$ cat src/rtl/mdu_pkg.sv
`default_nettype none
// ============================================================================
// Module   : mdu_pkg
// Brief    : Shared types, constants and op-decode helpers for the iterative
//            RV64M multiply/divide unit.
// Revision : 1.0 - initial release
// ============================================================================
package mdu_pkg;

    localparam int XLEN  = 64;
    localparam int CNT_W = 7;

    typedef enum logic [3:0] {
        OP_MUL    = 4'd0,
        OP_MULH   = 4'd1,
        OP_MULHSU = 4'd2,
        OP_MULHU  = 4'd3,
        OP_DIV    = 4'd4,
        OP_DIVU   = 4'd5,
        OP_REM    = 4'd6,
        OP_REMU   = 4'd7,
        OP_MULW   = 4'd8,
        OP_DIVW   = 4'd12,
        OP_DIVUW  = 4'd13,
        OP_REMW   = 4'd14,
        OP_REMUW  = 4'd15
    } mdu_op_t;

    typedef enum logic [2:0] {
        IDLE = 3'd0,
        MUL  = 3'd1,
        DIV  = 3'd2,
        FIX  = 3'd3,
        DONE = 3'd4
    } mdu_state_t;

    function automatic logic is_mul(input logic [3:0] op);
        return (op[3:2] == 2'b00) || (op == OP_MUL_W_CODE());
    endfunction

    function automatic logic [3:0] OP_MUL_W_CODE();
        return 4'd8;
    endfunction

    // Codes 9-11 have op[2]=0, so they fall out of both the mul and div decode.
    function automatic logic is_div(input logic [3:0] op);
        return op[2];
    endfunction

    function automatic logic is_rem(input logic [3:0] op);
        return op[2] & op[1];
    endfunction

    function automatic logic is_word(input logic [3:0] op);
        return op[3];
    endfunction

    function automatic logic is_signed_a(input logic [3:0] op);
        case (op)
            OP_MULH, OP_MULHSU, OP_DIV, OP_REM, OP_DIVW, OP_REMW: return 1'b1;
            default:                                             return 1'b0;
        endcase
    endfunction

    function automatic logic is_signed_b(input logic [3:0] op);
        case (op)
            OP_MULH, OP_DIV, OP_REM, OP_DIVW, OP_REMW: return 1'b1;
            default:                                  return 1'b0;
        endcase
    endfunction

    function automatic logic [XLEN-1:0] sext_word(input logic [31:0] v);
        return {{(XLEN-32){v[31]}}, v};
    endfunction

endpackage
`default_nettype wire

$ cat src/rtl/mdu_div_step.sv
`default_nettype none
// ============================================================================
// Module   : mdu_div_step
// Brief    : One combinational restoring-division iteration: shift in the next
//            dividend bit, trial-subtract the divisor, keep or restore.
// Revision : 1.0 - initial release
// ============================================================================
module mdu_div_step
    import mdu_pkg::*;
(
    input  logic [XLEN-1:0] i_rem,
    input  logic [XLEN-1:0] i_divisor,
    input  logic            i_bit,
    output logic [XLEN-1:0] o_rem,
    output logic            o_q_bit
);

    logic [XLEN:0] w_shifted;
    logic [XLEN:0] w_diff;

    assign w_shifted = {i_rem, i_bit};
    assign w_diff    = w_shifted - {1'b0, i_divisor};
    // No borrow out of the 65-bit trial subtract means the divisor fit.
    assign o_q_bit   = ~w_diff[XLEN];
    assign o_rem     = o_q_bit ? w_diff[XLEN-1:0] : w_shifted[XLEN-1:0];

endmodule
`default_nettype wire

$ cat src/rtl/mdu_iter.sv
`default_nettype none
// ============================================================================
// Module   : mdu_iter
// Brief    : Iterative RV64M MUL/DIV/REM unit (shift-add multiply, restoring
//            divide). MDU_FAST_MUL_EN selects a single-cycle multiplier.
// Revision : 1.0 - initial release
// ============================================================================
module mdu_iter
    import mdu_pkg::*;
(
    input  logic            clk,
    input  logic            reset,
    input  logic            in_valid,
    output logic            in_ready,
    input  logic [3:0]      op,
    input  logic [XLEN-1:0] src_a,
    input  logic [XLEN-1:0] src_b,
    input  logic            flush,
    output logic            out_done,
    output logic [XLEN-1:0] result
);

    mdu_state_t        r_state;
    mdu_state_t        w_next_state;
    logic [3:0]        r_op;
    logic [CNT_W-1:0]  r_cnt;
    logic [2*XLEN-1:0] r_acc;
    logic [XLEN-1:0]   r_quo;
    logic [XLEN-1:0]   r_rem;
    logic [XLEN-1:0]   r_opb;
    logic [XLEN-1:0]   r_result;
    logic              r_neg_q;
    logic              r_neg_r;

    logic              w_word;
    logic              w_sa;
    logic              w_sb;
    logic [XLEN-1:0]   w_a_ext;
    logic [XLEN-1:0]   w_b_ext;
    logic              w_a_neg;
    logic              w_b_neg;
    logic [XLEN-1:0]   w_a_mag;
    logic [XLEN-1:0]   w_b_mag;
    logic              w_accept;
    logic              w_div0;
    logic              w_quick;
    logic [XLEN-1:0]   w_quick_res;
    logic              w_last;

    // ---------------- operand conditioning at accept ----------------
    assign w_word  = is_word(op);
    assign w_sa    = is_signed_a(op);
    assign w_sb    = is_signed_b(op);
    assign w_a_ext = w_word ? (w_sa ? sext_word(src_a[31:0]) : {{(XLEN-32){1'b0}}, src_a[31:0]})
                            : src_a;
    assign w_b_ext = w_word ? (w_sb ? sext_word(src_b[31:0]) : {{(XLEN-32){1'b0}}, src_b[31:0]})
                            : src_b;
    assign w_a_neg = w_sa & w_a_ext[XLEN-1];
    assign w_b_neg = w_sb & w_b_ext[XLEN-1];
    assign w_a_mag = w_a_neg ? -w_a_ext : w_a_ext;
    assign w_b_mag = w_b_neg ? -w_b_ext : w_b_ext;

    assign w_accept = (r_state == IDLE) && in_valid && !flush;
    assign w_div0   = is_div(op) && (w_b_ext == '0);

`ifdef MDU_FAST_MUL_EN
    logic signed [XLEN:0]     w_fa;
    logic signed [XLEN:0]     w_fb;
    logic signed [2*XLEN+1:0] w_fprod;
    logic [XLEN-1:0]          w_fast_res;

    assign w_fa    = {w_a_neg, w_a_ext};
    assign w_fb    = {w_b_neg, w_b_ext};
    assign w_fprod = w_fa * w_fb;

    always_comb begin
        w_fast_res = w_fprod[2*XLEN-1:XLEN];
        if (op == OP_MUL)
            w_fast_res = w_fprod[XLEN-1:0];
        else if (op == OP_MULW)
            w_fast_res = sext_word(w_fprod[31:0]);
    end

    assign w_quick = !(is_mul(op) || is_div(op)) || w_div0 || is_mul(op);
`else
    assign w_quick = !(is_mul(op) || is_div(op)) || w_div0;
`endif

    // Results that are known at accept and bypass the iterative datapath.
    always_comb begin
        w_quick_res = '0;
        if (w_div0)
            w_quick_res = is_rem(op) ? (w_word ? sext_word(src_a[31:0]) : src_a) : '1;
`ifdef MDU_FAST_MUL_EN
        else if (is_mul(op))
            w_quick_res = w_fast_res;
`endif
    end

    // ---------------- iteration datapath ----------------
    logic [XLEN:0]   w_mul_sum;
    logic [XLEN-1:0] w_div_rem;
    logic            w_q_bit;

    assign w_mul_sum = {1'b0, r_acc[2*XLEN-1:XLEN]} + (r_acc[0] ? {1'b0, r_opb} : {(XLEN+1){1'b0}});

    mdu_div_step u_div_step (
        .i_rem     (r_rem),
        .i_divisor (r_opb),
        .i_bit     (r_quo[XLEN-1]),
        .o_rem     (w_div_rem),
        .o_q_bit   (w_q_bit)
    );

    assign w_last = (r_cnt == (is_word(r_op) ? CNT_W'(XLEN/2 - 1) : CNT_W'(XLEN - 1)));

    // ---------------- sign fix and result select ----------------
    logic [2*XLEN-1:0] w_prod;
    logic [XLEN-1:0]   w_q;
    logic [XLEN-1:0]   w_r;
    logic [XLEN-1:0]   w_div_pick;
    logic [XLEN-1:0]   w_final;

    assign w_prod     = r_neg_q ? -r_acc : r_acc;
    assign w_q        = r_neg_q ? -r_quo : r_quo;
    assign w_r        = r_neg_r ? -r_rem : r_rem;
    assign w_div_pick = is_rem(r_op) ? w_r : w_q;

    // A word product sits at [XLEN-1:XLEN/2] after only XLEN/2 right shifts.
    always_comb begin
        w_final = is_word(r_op) ? sext_word(w_div_pick[31:0]) : w_div_pick;
        if (is_mul(r_op)) begin
            case (r_op)
                OP_MUL:  w_final = w_prod[XLEN-1:0];
                OP_MULW: w_final = sext_word(w_prod[XLEN-1:XLEN/2]);
                default: w_final = w_prod[2*XLEN-1:XLEN];
            endcase
        end
    end

    // ---------------- control FSM ----------------
    always_ff @(posedge clk or posedge reset) begin
        if (reset)
            r_state <= IDLE;
        else
            r_state <= w_next_state;
    end

    always_comb begin
        w_next_state = r_state;
        case (r_state)
            IDLE: begin
                if (w_accept) begin
                    if (w_quick)
                        w_next_state = DONE;
                    else if (is_mul(op))
                        w_next_state = MUL;
                    else
                        w_next_state = DIV;
                end
            end
            MUL:     if (w_last) w_next_state = FIX;
            DIV:     if (w_last) w_next_state = FIX;
            FIX:     w_next_state = DONE;
            DONE:    w_next_state = IDLE;
            default: w_next_state = IDLE;
        endcase
        if (flush && (r_state != IDLE))
            w_next_state = IDLE;
    end

    always_ff @(posedge clk or posedge reset) begin
        if (reset) begin
            r_op     <= '0;
            r_cnt    <= '0;
            r_acc    <= '0;
            r_quo    <= '0;
            r_rem    <= '0;
            r_opb    <= '0;
            r_result <= '0;
            r_neg_q  <= 1'b0;
            r_neg_r  <= 1'b0;
        end else begin
            case (r_state)
                IDLE: begin
                    if (w_accept) begin
                        r_op    <= op;
                        r_cnt   <= '0;
                        r_neg_q <= w_a_neg ^ w_b_neg;
                        r_neg_r <= w_a_neg;
                        r_opb   <= w_b_mag;
                        r_acc   <= {{XLEN{1'b0}}, w_a_mag};
                        r_rem   <= '0;
                        // Word dividends are pre-aligned so the next bit is always the MSB.
                        r_quo   <= w_word ? {w_a_mag[31:0], {(XLEN-32){1'b0}}} : w_a_mag;
                        if (w_quick)
                            r_result <= w_quick_res;
                    end
                end
                MUL: begin
                    r_acc <= {w_mul_sum, r_acc[XLEN-1:1]};
                    r_cnt <= r_cnt + CNT_W'(1);
                end
                DIV: begin
                    r_rem <= w_div_rem;
                    r_quo <= {r_quo[XLEN-2:0], w_q_bit};
                    r_cnt <= r_cnt + CNT_W'(1);
                end
                FIX: begin
                    if (!flush)
                        r_result <= w_final;
                end
                default: ;
            endcase
        end
    end

    assign in_ready = (r_state == IDLE);
    assign out_done = (r_state == DONE);
    assign result   = r_result;

endmodule
`default_nettype wire

$ cat config.mk
export PLATFORM = asap7
export DESIGN_NAME = mdu_iter
export DESIGN_NICKNAME = d
export VERILOG_FILES = /design/src/rtl/mdu_pkg.sv /design/src/rtl/mdu_div_step.sv /design/src/rtl/mdu_iter.sv
export SDC_FILE = /design/constraint.sdc
export NUM_CORES = 2
export LEC_CHECK = 0
export ABC_AREA = 1
export BUFFER_PORTS_ARGS = -buffer_cell BUFx2_ASAP7_75t_R
export CAP_MARGIN = 25
export CORE_MARGIN = 1
export CORE_UTILIZATION = 60
export CORNER = TC
export CTS_CLUSTER_DIAMETER = 40
export DETAILED_ROUTE_END_ITERATION = 6
export HOLD_SLACK_MARGIN = 5.0
export PLACE_DENSITY = 0.86
export SYNTH_ARGS = -nofsm -noshare
export SYNTH_HDL_FRONTEND = slang
export SYNTH_HIERARCHICAL = 1
export SYNTH_MINIMUM_KEEP_SIZE = 0
export SYNTH_SLANG_ARGS = --single-unit
$ cat constraint.sdc
# times in ps, capacitances in fF
create_clock -name clk -period 4780 [get_ports clk]
set_input_delay 1434 -clock clk [delete_from_list [all_inputs] [get_ports clk]]
set_output_delay 1434 -clock clk [all_outputs]
set_load 2 [all_outputs]
### After elaboration in Yosys (flattened, before gate mapping)

Cells that the tools add are included.

* $add $sub $neg: 8
* equal/unequal tests: 18
* mux-type cells: 40
* bitwise operators: 6
* reduce and logical (&&, ||, !) cells: 29

Operators by type and width (number)
* 64-bit two-way mux: 22
* 64-bit case mux with 2 select lines: 4
* 128-bit two-way mux: 2
* 64-bit negator: 4
* 128-bit case mux with 2 select lines: 1
* 128-bit negator: 1
* 64-bit by 64-bit adder with 65-bit output: 1
* 65-bit by 64-bit subtractor with 65-bit output: 1
* 64-bit logical NOT: 1
* 4-bit equality test, second input constant: 4
* 7-bit case mux with 2 select lines: 1
* 3-bit two-way mux: 4
* 2-bit AND reduction: 5
* 3-bit case mux with 3 select lines: 1
* 4-bit by 3-bit equality test with 1-bit output, second input constant: 2
* 2-bit nonzero test: 4
* 7-bit by 1-bit adder with 7-bit output, second input constant: 1
* 7-bit by 6-bit equality test with 1-bit output: 1
* 7-bit two-way mux: 1
* 3-bit by 2-bit equality test with 1-bit output, second input constant: 2
* 6-bit two-way mux: 1
* 3-bit by 1-bit != test with 1-bit output, second input constant: 2
* 6-bit OR reduction: 1
* 5-bit OR reduction: 1
* 20 further kinds: 33

* flip-flop bits (word level): 400
* bits of input ports: 136
* output and inout bits: 66

### Longest topological paths before layout

* depth in word-level cells: 12
* gate-level depth with buffers: 18
* gate-level depth less buffers: 17

### Cells and area by module

The synthesis kept the hierarchy.

By module, submodules not included
* mdu_iter: instances 1, cells an instance 6050, area an instance 683.685 um^2
* mdu_div_step: instances 1, cells an instance 1340, area an instance 137.125 um^2

### Worst setup path after synthesis

No wires, ideal clock.

* path type: in2reg
* start: input port op[3]
* end: register r_result[63] (netlist: result[63])
* setup time: 24.5 ps
* arrival time: 1762.0 ps
* required time: 4755.5 ps
* path slack: 2993.5 ps
* stages: 16
* path through: BUFx6f -> AND3x4 -> AND2x4 -> BUFx6f -> NOR2x1 -> NAND2x2 -> NOR2x2 -> NAND2x1 -> NOR2x2 -> NAND2x1 -> OAI21x1 -> OAI21x1 -> BUFx6f -> BUFx6f -> NOR2x1 -> AOI21x1

* word-level cells in the longest chain between the ends: 11
* elaborated cells between the ends (all ways): 25
* classes of those cells: 7 x eq/ne; 9 x mux; 9 x reduce/logical

RTL lines
* start: declaration: line mdu_iter.sv:15 `input logic [3:0] op,`
* 4-bit by 1-bit equality test with 1-bit output (tied with other cells): line mdu_pkg.sv:66 `case (op)`
* 5-bit OR reduction: line mdu_pkg.sv:66
* 1-bit two-way mux: line mdu_pkg.sv:66
* 64-bit two-way mux (2 in a row): line mdu_iter.sv:56 `assign w_b_ext = w_word ? (w_sb ? sext_word(src_b[31:0]) : {{(XLEN-32){1'b0}}, src_b[31:0]})`
* 64-bit logical NOT: line mdu_iter.sv:64 `assign w_div0 = is_div(op) && (w_b_ext == '0);`
* 1-bit logical AND: line mdu_iter.sv:64
* 64-bit two-way mux: line mdu_iter.sv:92 `if (w_div0)`
* 64-bit two-way mux: line mdu_iter.sv:196 `if (w_quick)`
* 64-bit two-way mux: line mdu_iter.sv:186 `if (w_accept) begin`
* 64-bit case mux with 2 select lines: line mdu_iter.sv:184 `case (r_state)`
* end signal: assignment: line mdu_iter.sv:197 `r_result <= w_quick_res;`
* end signal: assignment: line mdu_iter.sv:211 `r_result <= w_final;`
* end: declaration: line mdu_iter.sv:31 `logic [XLEN-1:0] r_result;`

Several ways; a longest one is shown, not always the timed one. The select of a mux whose other input is x is not followed.
A chain may end at the register's enable or synchronous reset.

### Worst setup path in the final report

* start: input port op[2]
* end: register r_quo[51]

* word-level cells in the longest chain between the ends: 10
* elaborated cells between the ends (all ways): 16
* classes of those cells: 1 x add/sub; 6 x eq/ne; 7 x mux; 1 x bitwise; 1 x reduce/logical

RTL lines
* 4-bit by 1-bit equality test with 1-bit output (tied with other cells): line mdu_pkg.sv:59 `case (op)`
* 6-bit OR reduction *: line mdu_pkg.sv:59
* 1-bit two-way mux *: line mdu_pkg.sv:59
* 64-bit two-way mux (2 in a row): line mdu_iter.sv:54 `assign w_a_ext = w_word ? (w_sa ? sext_word(src_a[31:0]) : {{(XLEN-32){1'b0}}, src_a[31:0]})`
* 64-bit negator / 1-bit bitwise AND (equally long branches): line mdu_iter.sv:60, mdu_iter.sv:58
* 64-bit two-way mux *: line mdu_iter.sv:60 `assign w_a_mag = w_a_neg ? -w_a_ext : w_a_ext;`
* 64-bit two-way mux *: line mdu_iter.sv:195 `r_quo <= w_word ? {w_a_mag[31:0], {(XLEN-32){1'b0}}} : w_a_mag;`
* 64-bit two-way mux *: line mdu_iter.sv:186
* 64-bit case mux with 2 select lines *: line mdu_iter.sv:184
* end signal: assignment: line mdu_iter.sv:195
* end signal: assignment: line mdu_iter.sv:206 `r_quo <= {r_quo[XLEN-2:0], w_q_bit};`
* end: declaration: line mdu_iter.sv:28 `logic [XLEN-1:0] r_quo;`

Every way passes the cells marked *; elsewhere a longest branch is shown, timed or not. The select of a mux whose other input is x is not followed.

==> impl_metrics.ini <==
[route]
viasPerCell = 8.82
first_iter_violations = 1645
wl_m2_um = 7200
wl_per_cell_um = 3.39
wl_um = 27300
ant_nets = 0
num_vias = 71100
firstDrtPassIters = 6
m4_length_um = 5530
drc = 0
wl_m3_um = 12300

[cells_and_area]
antenna_cells = 0
fillCellCount = 6836
syn2layout_area_growth_pct = 3.47
final_nets = 7840
final_cells = 8061
mostFrequentLayoutCells = INVx1 (1031), NAND2x1 (1012), NOR2x1 (838), OAI21x1 (733), AOI21x1 (631)
fin_area_um2 = 849
final_common_cell = INVx1
drive_gt1_share_pct = 17.5

[global_routing]
grt_overflow_total = 0
grt_max_degree = 146
grt_pass1_wl_um = 38100
grt_pass1_vias = 60200
gr-usage-all-layers_pct = 20.7

[cts]
cts_hold_buf = 0
clk_latency_ps = 113
tritoncts = done
cts_resized = 0
clkSlewWorstSetupHoldPaths_ps = 20
cts_buffer_depth = 3
cts_root_buf = BUFx8
htree_levels = 1
cts_buffers = 25
cts_sinks = 400
cts_setup_buffers = 0

[pwr]
p_leak_nw = 653
irDropWorstVdd_mv = 0.847
cellPowerDensity_mw_per_mm2 = 1420

[timing]
relSlewSlack_pct = -20.4
finalCritPeriodShare_pct = 41.6
drv_slew = 33
post-route-min-period_ps = 1987
hold_viol = 0
finalSetupViolCount = 0
clock_skew_ps = 17.5
rsz0062_at_grt = false
worst_pin_slew_ps = 385
setup_tns_ps = 0
fmax_mhz = 503

[synthesis]
synth_fa_ha_area_share_pct = 0.0657
ys_types = 48
yosysSeqAreaShare_pct = 18.5
async_flop_share_pct = 100
synthCells = 7390
synth-main-ff-cell = DFFASRHQNx1
synth.avg_cell_area_um2 = 0.111
synth_comb_area_leader = simple AND/OR/NAND/NOR gates
synth_compound_area_share_pct = 31.4
yosysWarnings = 33
synth-simple-area-share_pct = 33.1
synthesis.area_um2 = 821
synth-seq-cells = 400
synth-xor-area-share_pct = 7.54

[setup_path]
endpoint_kind = flip-flop
cp-startpoint = op[2]
critPathMaxFanout = 37
criticalPathCategory = in2reg
slowest_stage = INVx2
r2r-end = r_cnt[6]
path_cells = BUFx2 > NOR2x1 > AOI22x1 > NOR2x1 > OA21x2 > INVx2 > AO21x1 > XOR2x2 > AO21x1 > NOR2x1 > OAI22x1
max_stage_delay_ps = 131
rr_startpoint = r_state[1]
arrival_ps = 2065
reg2reg_slack_ps = 4077
crit_top_cell = NOR2x1
cp-start-kind = input pin
reg2reg_depth = 11
required_ps = 4858

[status]
violations = max-slew violations
status = finished with violations

[die]
die_h_um = 39.0
rows = 136
initial_utilization_pct = 60.5
die-area_mm2 = 0.00152
pin_count = 202
die_x_um = 39.0
core_mm2 = 0.00136

[min_path]
min_path_type = reg2reg
min_path_cells = 1
holdPathEnd = r_opb[39]
min_from = r_opb[39]

[place]
place_congestion = 0.764
portBuffers = 201
dp_hpwl_um = 22700
dp.cells = 8014
dpl_cell_area_um2 = 837

[flow_run]
drv_cap = 0
==> worst max path at each step <==
stage / to / slack [ps] / cells past startpoint
2_1_floorplan: r_acc[0] / 2232 / 1
5_1_grt: r_quo[33] / 2794 / 12
3_5_place_dp: r_quo[56] / 2708 / 12
6_report: r_quo[51] / 2793 / 11
3_3_place_gp: r_quo[42] / 2719 / 11
4_1_cts: r_quo[33] / 2817 / 12
==> registers in the layout, indices dropped and copies added, names as in the netlist <==
signal / flops
r_acc: 128
r_cnt: 7
r_neg_q: 1
r_neg_r: 1
r_op: 4
r_opb: 64
r_quo: 64
r_rem: 64
r_state: 3
result: 64
==> Yosys cell counts (7+ instances only) <==
master       instances  area, um^2
AOI211x1            43        7.52
NAND2x1           1012        88.5
AO32x1               7       0.816
NOR3x1              48        7.70
AO21x1             446        39.0
OAI22x1             23        3.35
AO22x1             118        15.5
XOR2x2             287        46.0
XNOR2x2             91        14.6
NAND2x2             23        3.35
BUFx6f              18        2.62
OAI21x1            733        85.5
OR2x2               28        2.45
AND3x1             136        11.9
INVx1             1041        45.5
OA21x2             183        18.7
OR3x1              154        13.5
AND2x2             382        33.4
INVx2               15       0.875
AOI22x1             54        7.87
NOR2x1             838        73.3
BUFx3               42        3.67
BUFx12f             12        3.15
NAND3x1            115        18.4
DFFASRHQNx1        400         152
NOR2x2              23        3.35
OR4x1               14        1.43
AOI21x1            631        73.6
AND4x1             124        12.7
BUFx2              283        20.6
AO221x1             34        4.96
==> kinds of logic after synthesis <==
logic type	after synthesis
AOI/OAI and AO/OA	2278
xor gates and xnor gates	385
adders and majority gates	3
buffers and inverters	1418
DFF	400
other	1
and+or+nand+nor	2905
==> report_power, final <==
| part | leakage, nW | internal, mW | total (mW) | switching (mW) |
|---|---|---|---|---|
| clock network | 16.2 | 0.0420 | 0.0838 | 0.0417 |
| logic | 571 | 0.332 | 0.909 | 0.577 |
| registers | 65.0 | 0.145 | 0.215 | 0.0702 |
| total | 653 | 0.519 | 1.21 | 0.689 |
==> per-layer routing <==
metal / part of all wire [%] / vias up / track usage [%]
M2: 26 / 37200 / 42.2
M3: 45 / 8337 / 39.4
M7: 0.25 / - / 0.410
M6: 0.51 / 22 / 0.423
M1: - / 24300 / -
M4: 20 / 1162 / 10.6
M5: 7.8 / 110 / 9.57
==> cell type report <==
| cell class | instances | area [um^2] | area share, % |
|---|---|---|---|
| Inverter | 1056 | 46.7 | 5.50 |
| Timing Repair Buffer | 248 | 20.3 | 2.39 |
| Multi-Input combinational cell | 5571 | 592 | 69.7 |
| Sequential cell | 400 | 152 | 17.9 |
| Clock inverter | 12 | 2.29 | 0.270 |
| Tie cell | 400 | 17.5 | 2.06 |
| Tap cell | 341 | 9.94 | 1.17 |
| Clock buffer | 33 | 9.07 | 1.07 |
==> metrics by stage <==
| stage | util, % | power [mW] | setup slack [ps] | hold slack (ps) |
|---|---|---|---|---|
| global route | 62.6 | 1.23 | 2794 | 67.3 |
| global placement | 61.7 | 1.08 | 2719 | 65.1 |
| CTS | 62.6 | 1.18 | 2817 | 65.1 |
| floorplan | - | 0.952 | 2232 | 57.7 |
| detailed placement | 61.7 | 1.09 | 2708 | 65.6 |
| finish | 62.6 | 1.21 | 2793 | 65.9 |
==> critical path: cells and delay by family <==
kind / cells / cell delay (ps)
simple gates: 3 / 154
xor+xnor: 1 / 38
buf+inv: 2 / 165
compound gates: 5 / 242
Note: power is estimated with default switching activity, not from simulation.
